[src/rtl/ldl_rr_arbiter_pkg.sv]
// Shared types and helpers for the round-robin arbiter slice.
// No logic state; pure typedefs and combinational helper function.
// Backpressure: n/a.
package ldl_pkg;

   typedef enum logic {ARB_IDLE, ARB_HOLD} arb_state_e;

   // Widest request vector the lowest-set-bit helper can scan.
   localparam int LDL_MAXW = 64;

   function automatic int unsigned ldl_lsb_idx(input logic [LDL_MAXW-1:0] v);
      ldl_lsb_idx = 0;
      for (int i = LDL_MAXW - 1; i >= 0; i--) begin
         if (v[i]) ldl_lsb_idx = i;
      end
   endfunction

endpackage

[src/rtl/ldl_rr_arbiter_if.sv]
// Request/grant bundle between requesters and the arbiter.
// Latency: none (wires only).
// Backpressure: out_ready from the consumer holds the presented grant.
interface ldl_rr_arbiter_if #(parameter int WIDTH = 8);

   localparam int IDXW = $clog2(WIDTH);

   logic [WIDTH-1:0] req;
   logic             out_valid;
   logic             out_ready;
   logic [WIDTH-1:0] grant;
   logic [IDXW-1:0]  grant_idx;

   modport master (
      input  req,
      input  out_ready,
      output out_valid,
      output grant,
      output grant_idx
   );

   modport slave (
      output req,
      output out_ready,
      input  out_valid,
      input  grant,
      input  grant_idx
   );

endinterface

[src/rtl/ldl_rr_arbiter_ring_shift_right.sv]
// Rotates x right by sel positions: y[i] = x[(i + sel) mod WIDTH].
// Latency: combinational.
// Backpressure: n/a.
module LDL_ring_shift_right #(
   parameter int WIDTH = 8
) (
   input  logic [$clog2(WIDTH)-1:0] sel,
   input  logic [WIDTH-1:0]         x,
   output logic [WIDTH-1:0]         y
);

   // Doubling the vector makes the wrap fall out of a plain shift for any WIDTH.
   assign y = WIDTH'({x, x} >> sel);

endmodule

[src/rtl/ldl_rr_arbiter.sv]
// Registered round-robin arbiter over WIDTH level requests (WIDTH <= LDL_MAXW).
// Latency: request in IDLE -> out_valid one cycle later; one grant per cycle when ready.
// Backpressure: out_ready low freezes grant, index and pointer; request changes ignored.
module ldl_rr_arbiter
   import ldl_pkg::*;
#(
   parameter int WIDTH = 8
) (
   input  logic              clk,
   input  logic              rst_n,
   ldl_rr_arbiter_if.master  arb
);

   localparam int              IDXW     = $clog2(WIDTH);
   localparam logic [IDXW:0]   LP_WIDTH = (IDXW+1)'(WIDTH);
   localparam logic [IDXW-1:0] LP_LAST  = IDXW'(WIDTH - 1);

   arb_state_e       r_state;
   logic             r_vld;
   logic [WIDTH-1:0] r_grant;
   logic [IDXW-1:0]  r_idx;
   logic [IDXW-1:0]  r_ptr;

   logic [WIDTH-1:0] w_req_m;
   logic [WIDTH-1:0] w_rot;
   logic [WIDTH-1:0] w_gnt;
   logic [IDXW-1:0]  w_k;
   logic [IDXW-1:0]  w_idx;
   logic [IDXW-1:0]  w_ptr_nxt;
   logic [IDXW:0]    w_sum;
   logic             w_any;

   // The current winner still holds req during its accept cycle; mask it out.
   assign w_req_m = (r_state == ARB_HOLD) ? (arb.req & ~r_grant) : arb.req;

   LDL_ring_shift_right #(.WIDTH(WIDTH)) u_rot (
      .sel (r_ptr),
      .x   (w_req_m),
      .y   (w_rot)
   );

   assign w_any     = |w_req_m;
   assign w_k       = IDXW'(ldl_lsb_idx(LDL_MAXW'(w_rot)));
   assign w_sum     = {1'b0, r_ptr} + {1'b0, w_k};
   assign w_idx     = (w_sum >= LP_WIDTH) ? IDXW'(w_sum - LP_WIDTH) : w_sum[IDXW-1:0];
   assign w_gnt     = WIDTH'(1) << w_idx;
   assign w_ptr_nxt = (w_idx == LP_LAST) ? '0 : w_idx + 1'b1;

   always_ff @(posedge clk or negedge rst_n) begin
      if (!rst_n) begin
         r_state <= ARB_IDLE;
         r_vld   <= 1'b0;
         r_grant <= '0;
         r_idx   <= '0;
         r_ptr   <= '0;
      end else begin
         case (r_state)
            ARB_IDLE: begin
               if (w_any) begin
                  r_state <= ARB_HOLD;
                  r_vld   <= 1'b1;
                  r_grant <= w_gnt;
                  r_idx   <= w_idx;
                  r_ptr   <= w_ptr_nxt;
               end
            end
            ARB_HOLD: begin
               if (arb.out_ready) begin
                  if (w_any) begin
                     r_grant <= w_gnt;
                     r_idx   <= w_idx;
                     r_ptr   <= w_ptr_nxt;
                  end else begin
                     r_state <= ARB_IDLE;
                     r_vld   <= 1'b0;
                     r_grant <= '0;
                     r_idx   <= '0;
                  end
               end
            end
            default: begin
               r_state <= ARB_IDLE;
               r_vld   <= 1'b0;
               r_grant <= '0;
               r_idx   <= '0;
            end
         endcase
      end
   end

   assign arb.out_valid = r_vld;
   assign arb.grant     = r_grant;
   assign arb.grant_idx = r_idx;

endmodule
[src/flat_wrapper.sv]
// flat-port wrapper written by rule: the top's interface ports become plain ports
module ldl_rr_arbiter_flat import ldl_pkg::*;
#(
   parameter int WIDTH = 8
)
  (clk, rst_n, arb_req, arb_out_ready, arb_out_valid, arb_grant, arb_grant_idx);
  ldl_rr_arbiter_if #(.WIDTH(WIDTH)) arb_i ();
  input  logic clk;
  input  logic rst_n;
  input wire logic [$bits(arb_i.req)-1:0] arb_req;
  input wire logic [$bits(arb_i.out_ready)-1:0] arb_out_ready;
  output wire logic [$bits(arb_i.out_valid)-1:0] arb_out_valid;
  output wire logic [$bits(arb_i.grant)-1:0] arb_grant;
  output wire logic [$bits(arb_i.grant_idx)-1:0] arb_grant_idx;
  assign arb_i.req = arb_req;
  assign arb_i.out_ready = arb_out_ready;
  assign arb_out_valid = arb_i.out_valid;
  assign arb_grant = arb_i.grant;
  assign arb_grant_idx = arb_i.grant_idx;
  ldl_rr_arbiter #(.WIDTH(WIDTH)) u_core (.clk(clk), .rst_n(rst_n), .arb(arb_i));
endmodule
[config.mk]
export PLATFORM = ihp-sg13g2
export DESIGN_NAME = ldl_rr_arbiter_flat
export DESIGN_NICKNAME = d
export VERILOG_FILES = /design/src/rtl/ldl_rr_arbiter_pkg.sv /design/src/rtl/ldl_rr_arbiter_if.sv /design/src/rtl/ldl_rr_arbiter_ring_shift_right.sv /design/src/rtl/ldl_rr_arbiter.sv /design/src/flat_wrapper.sv
export SDC_FILE = /design/constraint.sdc
export NUM_CORES = 1
export LEC_CHECK = 0
export CAP_MARGIN = 20
export CORE_MARGIN = 17
export CORE_UTILIZATION = 35
export CTS_BUF_LIST = sg13g2_buf_8
export DETAILED_ROUTE_END_ITERATION = 10
export DONT_BUFFER_PORTS = 1
export PLACE_DENSITY = 0.58
export SETUP_SLACK_MARGIN = 0.2
export SYNTH_ARGS = -nofsm -noshare
export SYNTH_HDL_FRONTEND = slang
export SYNTH_SLANG_ARGS = --single-unit
[constraint.sdc]
create_clock -name clk -period 2.2 [get_ports clk]
set_clock_uncertainty 0.1 [all_clocks]
set_input_delay 0.44 -clock clk [delete_from_list [all_inputs] [get_ports clk]]
set_output_delay 0.44 -clock clk [all_outputs]
set_load 0.02 [all_outputs]
==> results of run 1 <==
-- worst register-to-register path: cells and delay by family, from the launching register on --
kind | cells | stage delay [ns]
AND/OR/NAND/NOR | 5 | 0.63
AO/OA/AOI/OAI | 3 | 0.46
buffers and inverters | 4 | 0.42
flip-flops | 1 | 0.22
multiplexers | 1 | 0.16
XOR/XNOR | 1 | 0.10
-- through the flow --
stage / std cells / setup TNS [ns] / hold WS (ns) / worst slack, ns / utilization
after floorplan: 217 / 0 / 0.223 / 0.194 / -
after global placement: 262 / -0.169 / 0.244 / -0.0764 / 0.412
after detailed placement: 262 / -0.151 / 0.236 / -0.0639 / 0.412
after CTS: 281 / 0 / 0.243 / 0.0984 / 0.443
after global routing: 288 / -0.635 / 0.279 / -0.0904 / 0.453
final: 288 / 0 / 0.246 / 0.00903 / 0.453
-- sequential cells by signal, summed over array words and instances (netlist names) --
name	count
u_core.r_state	1
u_core.arb.grant	8
u_core.r_ptr	3
u_core.arb.out_valid	1
u_core.arb.grant_idx	3
-- synth_stat cells (all sizes together) (7+ instances only) --
cell and n:
xnor2 7, a22oi 13, inv 10, mux2 12
a221oi 14, buf 9, nand2b 23, nor3 12
nor2 7, o21ai 14, dfrbpq 16, nand2 29
-- placed cells by master, fill, tap and decap left out, drive strengths merged, types with 3 or more instances in the layout --
master  Yosys  routed
a21o        5       5
and2        6       6
xnor2       7       7
nand2      29      29
inv        10      10
mux2       12      12
buf         9      80
or2         6       6
a21oi       6       6
nor2        7       7
a221oi     14      14
o21ai      14      14
nand3b      4       4
nand4       5       5
nor3       12      12
or3         3       3
a22oi      13      13
dfrbpq     16      16
nand2b     23      23
nor4        5       5
-- final cells by class --
class | count | area [sq um] | area share
Timing Repair Buffer | 75 | 604 | 0.168
Sequential cell | 16 | 786 | 0.219
Clock buffer | 5 | 118 | 0.0328
Inverter | 10 | 54.4 | 0.0151
Multi-Input combinational cell | 182 | 2030 | 0.565
-- metal layers --
layer / up-vias / GRT usage
Metal1: 960 / -
Metal2: 880 / 0.151
Metal3: 54 / 0.110
Metal4: 0 / 0
Metal5: - / 0
-- cell families after synthesis --
| family | after synthesis |
|---|---|
| AO/OA/AOI/OAI | 52 |
| XOR/XNOR | 8 |
| buffers and inverters | 19 |
| flip-flops | 16 |
| multiplexers | 14 |
| AND/OR/NAND/NOR | 108 |
-- repair_timing --
item	in CTS	in global routing
gates resized for setup	5	5
setup buffers	14	7
endpoints found under the setup margin	12	13
pin swaps	11	16
-- final timing paths --
path	end	slack (ns)
max	u_core.r_ptr[2]$_DFFE_PN0P_	0.009
max reg2reg	u_core.r_ptr[2]$_DFFE_PN0P_	0.009
max in group asynchronous	u_core.r_state$_DFF_PN0_	1.68
min reg2reg	u_core.r_ptr[1]$_DFFE_PN0P_	0.25
min in group asynchronous	u_core.arb.grant_idx[1]$_DFFE_PN0P_	0.30
min	u_core.r_ptr[1]$_DFFE_PN0P_	0.25
==> results.yml, run 1 <==
setup_path:
  cp-startpoint: "u_core.r_ptr[0]$_DFFE_PN0P_"
  cp.depth: 14
  path_cells: "buf_8, mux2_1, a22oi_1, buf_1, nor3_1, or4_1, a221oi_1, and4_1, a221oi_1, buf_2, buf_1, and3_1, nor3_2, xnor2_1"
  critPathKind: "reg2reg"
  r2r_cells: 14
  crit_fanout: 7
  cp_slowest_cell: "or4_1"
  critical_path_buf_inv_count: 4
  cp_top_family: "simple AND/OR/NAND/NOR gates"
  cp-start-kind: "flop"
  endpoint_kind: "flop"
  crit_arrival_ns: 2.10
  max_stage_delay_ns: 0.23
  r2r-start: "u_core.r_ptr[0]$_DFFE_PN0P_"
  critPathRequiredTime_ns: 2.11
grt:
  first_global_vias: 1864
  grt.total_usage: 0.0641
  grt_max_degree: 17
  antenna_found_initial: 0
  grt_pass1_wl_microns: 11300
  grt_overflow: 0
cells_and_area:
  design_area_sq_um: 3590
  fin_nets: 301
  syn2layout_area_growth_pct: 22.1
  num_antenna_cells: 0
  n_fill_cell: 511
  drive_gt1_frac: 0.0938
clock_network:
  cts_buffers: 5
  cts_root_buffer: "buf_8"
  cts_max_level: 2
  clk_pin_slew_ns: 0.02
  clk_latency_ns: 0.14
  cts_tree: "done"
  cts_hold_buf: 0
  clockBufferDepth: 2
  clock_sinks: 16
drt:
  drt_iter0_drc: 148
  firstDrtPassIters: 4
  post_drt_via_cell_ratio: 6.58
  wl_metal4_microns: 228
  wirelength_microns: 7150
  metal3WireLength_microns: 3440
  post-route-drc-count: 0
  vias: 1894
  routed.top_layer: "Metal4"
  post_drt_wl_per_cell_microns: 24.8
  drtAntennaViolNets: 0
  drt-metal2-wl_microns: 3480
synth:
  synth-simple-area-share: 0.343
  synth_fp_nets: 228
  synth.avg_cell_area_sq_um: 13.6
  yosys_warnings: 1
  ys_ff_latch: 16
  yosys_most_used_dff: "dfrbpq_1"
  yosysTopAreaCell: "dfrbpq_1"
  synth_top_area_frac: 0.266
  syn_inst: 217
  synthXorXnorAreaFrac: 0.0395
  synth_comb_area_leader: "simple AND/OR/NAND/NOR gates"
  syn_area_sq_um: 2940
  synth_compound_area_frac: 0.200
  synth-seq-area-share: 0.266
  synth_mux_area_frac: 0.0999
  yosys.cell_types.count: 32
  synth_area_leaders: "dfrbpq_1, mux2_1, nand2_1, nand2b_1, a221oi_1"
hold_path:
  min_path_type: "reg2reg"
  hold_depth: 2
  min_from: "u_core.r_ptr[1]$_DFFE_PN0P_"
die:
  die-area_sq_um: 15800
  core_area_sq_um: 7930
  die_w_microns: 126
  rows: 23
  start_util: 0.371
  nWellTaps: 0
  ios: 23
  die_h_microns: 126
sta:
  finalCritPeriodShare: 0.996
  slew_violations: 0
  rsz0062_at_grt: "true"
  drv_fanout: 0
  relSlewSlack: 0.907
  timing_hold_violations_final: 0
  worst_pin_slew_ns: 0.234
  min_period_ns: 2.19
  max_freq_ghz: 0.456
  setup_viol: 0
run:
  maxCapViolCount: 0
placed_design:
  portBuffers: 0
  post_dp_cell_area_sq_um: 3270
  dp_hpwl_microns: 5530
  gp_congestion: 0.465
status:
  status: "finished clean"
Power of run 1 is left out: the tool's default activity adds up to more than one toggle a clock period on the data nets, which glitch-free logic cannot reach.
==> run 2, diff against run 1 <==
GPL_TIMING_DRIVEN = 0   (was default)
==> results.yml, run 2 (synthesis gave the netlist of run 1 again) <==
setup_path:
  critPathKind: "reg2reg"
  cp_top_family: "buffers and inverters"
  crit_fanout: 8
  critPathRequiredTime_ns: 2.12
  cp_common_cell: "buf_1"
  critical_path_buf_inv_count: 7
  crit_arrival_ns: 2.14
  cp_slowest_cell: "dfrbpq_2"
  path_cells: "buf_8, buf_16, mux2_1, buf_1, a22oi_1, buf_2, mux2_1, nand2b_1, a221oi_1, buf_1, a21o_1, a221oi_1, buf_2, buf_1, a21oi_2, nor3_2, xnor2_1"
  endpoint_kind: "flop"
  max_stage_delay_ns: 0.20
  cp-start-kind: "flop"
run:
  maxCapViolCount: 0
clock_network:
  clockBufferDepth: 2
  clock_sinks: 16
  cts_buffers: 5
  cts_tree: "done"
  clk_latency_ns: 0.14
  cts_max_level: 2
  cts_root_buffer: "buf_8"
  clk_pin_slew_ns: 0.03
  cts_hold_buf: 0
placed_design:
  dp_hpwl_microns: 5350
  post_dp_cell_area_sq_um: 3010
  portBuffers: 0
  gp_congestion: 0.479
  dp_cells: 226
sta:
  setup_slack_ns: -0.0201
  rsz0062_at_grt: "true"
  relSlewSlack: 0.881
  finalCritPeriodShare: 1.01
  setup_viol: 2
  drv_fanout: 0
  worst_pin_slew_ns: 0.299
  slew_violations: 0
  max_freq_ghz: 0.450
  min_period_ns: 2.22
  finalSetupTns_ns: -0.0339
  timing_hold_violations_final: 0
cells_and_area:
  mostFrequentLayoutCells: "buf_1, buf_2, nand2_1"
  largest_reg_flops: 8
  layout.cells.non_filler: 294
  drive_gt1_frac: 0.190
  post-route-util: 0.484
  design_area_sq_um: 3840
  num_antenna_cells: 0
  final_common_cell: "buf_1"
  fin_nets: 307
  syn2layout_area_growth_pct: 30.5
drt:
  drt_iter0_drc: 152
  drtAntennaViolNets: 0
  post-route-drc-count: 0
  wirelength_microns: 8060
  vias: 2018
  post_drt_via_cell_ratio: 6.86
  firstDrtPassIters: 4
  post_drt_wl_per_cell_microns: 27.4
die:
  die_h_microns: 126
  die-area_sq_um: 15800
  nWellTaps: 0
  die_w_microns: 126
  rows: 23
  start_util: 0.371
  ios: 23
  core_area_sq_um: 7930
status:
  status: "finished, violations left"
  violations: "setup timing"
grt:
  grt_overflow: 0
  first_global_vias: 1943
  antenna_found_initial: 0
  grt.total_usage: 0.0715
  grt_pass1_wl_microns: 12700
  grt_max_degree: 17
hold_path:
  min_path_type: "reg2reg"
[run 2: final timing paths]
| kind | cells after the start | slack [ns] | end | from |
|---|---|---|---|---|
| setup / recovery | 17 | -0.02 | u_core.r_ptr[2]$_DFFE_PN0P_ | u_core.r_ptr[0]$_DFFE_PN0P_ |
| max in group asynchronous | 0 | 1.67 | u_core.r_state$_DFF_PN0_ | rst_n |
| hold / removal | 2 | 0.25 | u_core.arb.grant_idx[2]$_DFFE_PN0P_ | u_core.arb.grant_idx[2]$_DFFE_PN0P_ |
| setup reg to reg | 17 | -0.02 | u_core.r_ptr[2]$_DFFE_PN0P_ | u_core.r_ptr[0]$_DFFE_PN0P_ |
| min in group asynchronous | 0 | 0.30 | u_core.arb.grant_idx[1]$_DFFE_PN0P_ | rst_n |
| hold reg to reg | 2 | 0.25 | u_core.arb.grant_idx[2]$_DFFE_PN0P_ | u_core.arb.grant_idx[2]$_DFFE_PN0P_ |
[run 2: timing repair]
item | CTS | global route
endpoints found under the setup margin | 14 | 14
resized for setup | 28 | 10
cloned | 0 | 0
setup buffers | 48 | 15
pin swaps | 39 | 21
[run 2: layer usage]
metal | part of all wire | global-route usage | wire length [microns] | vias to the layer above
Metal1 | - | - | - | 969
Metal2 | 0.51 | 0.185 | 4110 | 952
Metal4 | 0.058 | 0.00271 | 464 | 0
Metal3 | 0.43 | 0.108 | 3490 | 97
Metal5 | 0 | 0 | 0 | -
[run 2: worst register-to-register path: cells and delay by family, from the launching register on]
family          cells  stage delay [ns]
flops               1             0.20
simple gates        2             0.18
xor+xnor            1             0.10
compound gates      5             0.53
mux                 2             0.29
buf+inv             7             0.71
[run 2: area by class of cell]
type / count / area, sq um
plain buffers: 9 / 127
multi-input cells: 182 / 2060
repair buffers: 72 / 695
inverters: 10 / 54.4
clock buffers: 5 / 118
fillers: 490 / 4090
flip-flops and latches: 16 / 786
[run 2: through the flow]
step | setup slack (ns) | hold WS (ns)
after floorplan | 0.194 | 0.223
after global placement | -0.155 | 0.248
after detailed placement | -0.537 | 0.254
after CTS | 0.115 | 0.261
after global routing | -0.152 | 0.286
final | -0.0201 | 0.253
Power of run 2 is left out for the same reason.
==> run 3, diff against run 2 <==
SETUP_SLACK_MARGIN = 0.05   (was 0.2)
TNS_END_PERCENT = 10   (was default)
==> results.yml, run 3 (synthesis gave the netlist of run 1 again) <==
sta:
  setup_slack_ns: 0.0321
  max_freq_ghz: 0.461
  holdWs_ns: 0.255
  drv_fanout: 0
  worst_pin_slew_ns: 0.326
  timing_hold_violations_final: 0
  setup_viol: 0
  slew_violations: 0
  relSlewSlack: 0.870
  finalSetupTns_ns: 0
  finalCritPeriodShare: 0.985
  min_period_ns: 2.17
  rsz0062_at_grt: "true"
grt:
  first_global_vias: 1724
  grt_max_degree: 17
  grt_pass1_wl_microns: 10800
  grt.total_usage: 0.0611
  antenna_found_initial: 0
  grt_overflow: 0
setup_path:
  cp-start-kind: "flop"
  r2r-start: "u_core.r_ptr[2]$_DFFE_PN0P_"
  crit_fanout: 8
  critPathRequiredTime_ns: 2.12
  cp-startpoint: "u_core.r_ptr[2]$_DFFE_PN0P_"
  crit_arrival_ns: 2.08
  critPathKind: "reg2reg"
  endpoint_kind: "flop"
  reg2reg_slack_ns: 0.03
drt:
  firstDrtPassIters: 4
  vias: 1862
  metal3WireLength_microns: 3310
  drt_iter0_drc: 155
  routed.top_layer: "Metal5"
  wl_metal4_microns: 351
  drt-metal2-wl_microns: 3550
  post_drt_via_cell_ratio: 6.90
  wirelength_microns: 7220
  drtAntennaViolNets: 0
  post-route-drc-count: 0
  post_drt_wl_per_cell_microns: 26.7
cells_and_area:
  final_common_cell: "buf_1"
  largest_reg_flops: 8
  fin_nets: 283
  num_antenna_cells: 0
  design_area_sq_um: 3540
  drive_gt1_frac: 0.133
  mostFrequentLayoutCells: "buf_1, nand2_1, nand2b_1"
  syn2layout_area_growth_pct: 20.4
clock_network:
  clk_pin_slew_ns: 0.02
  clk_latency_ns: 0.14
  cts_root_buffer: "buf_8"
  cts_buffers: 5
  cts_tree: "done"
  cts_max_level: 2
  clockBufferDepth: 2
  clock_sinks: 16
hold_path:
  min_path_type: "reg2reg"
  min_from: "u_core.arb.grant_idx[2]$_DFFE_PN0P_"
die:
  die_h_microns: 126
  die-area_sq_um: 15800
  ios: 23
  die_w_microns: 126
  nWellTaps: 0
  rows: 23
  core_area_sq_um: 7930
  start_util: 0.371
status:
  status: "finished clean"
placed_design:
  gp_congestion: 0.468
  portBuffers: 0
  dp_hpwl_microns: 5260
  pre_cts_slack_ns: -0.481
  post_dp_cell_area_sq_um: 3010
run:
  maxCapViolCount: 0
-- run 3: cell type report --
cell class | count | area [sq um]
Clock buffer | 5 | 118
Multi-Input combinational cell | 182 | 2040
Timing Repair Buffer | 48 | 443
Sequential cell | 16 | 786
Inverter | 10 | 54.4
Fill cell | 488 | 4390
Buffer | 9 | 103
-- run 3: metrics by stage --
step	utilization	instances
after floorplan	-	217
after global placement	0.371	217
after detailed placement	0.379	226
after CTS	0.422	254
after global routing	0.447	270
final	0.447	270
-- run 3: repair_timing --
| action | CTS | global route |
|---|---|---|
| pin swaps | 13 | 24 |
| setup endpoints to repair | 12 | 10 |
| hold buffers | 0 | 0 |
| cloned | 0 | 0 |
| gates resized for setup | 11 | 12 |
| setup buffers | 23 | 16 |
-- run 3: worst paths after layout --
| check | cells after the start | endpoint |
|---|---|---|
| setup reg to reg | 13 | u_core.arb.grant[0]$_DFFE_PN0P_ |
| min in group asynchronous | 0 | u_core.arb.grant_idx[1]$_DFFE_PN0P_ |
| max in group asynchronous | 0 | u_core.arb.out_valid$_DFFE_PN0P_ |
| setup / recovery | 13 | u_core.arb.grant[0]$_DFFE_PN0P_ |
| hold / removal | 2 | u_core.arb.grant_idx[2]$_DFFE_PN0P_ |
| hold reg to reg | 2 | u_core.arb.grant_idx[2]$_DFFE_PN0P_ |
-- run 3: critical path: stages, from the launching register on --
cell and delay, ns:
dfrbpq_1 0.20, buf_1 0.11, buf_2 0.15, nand2b_2 0.14, a221oi_1 0.05, nor4_2 0.26, buf_1 0.13, and2_1 0.10
a21oi_1 0.07, o21ai_1 0.17, xnor2_1 0.20, xor2_1 0.18, buf_2 0.12, o21ai_1 0.06
-- run 3: metal layers --
layer | GRT usage | vias to the layer above
Metal5 | 0 | -
Metal4 | 0 | 2
Metal3 | 0.104 | 61
Metal2 | 0.145 | 874
Metal1 | - | 925
Power of run 3 is left out for the same reason.
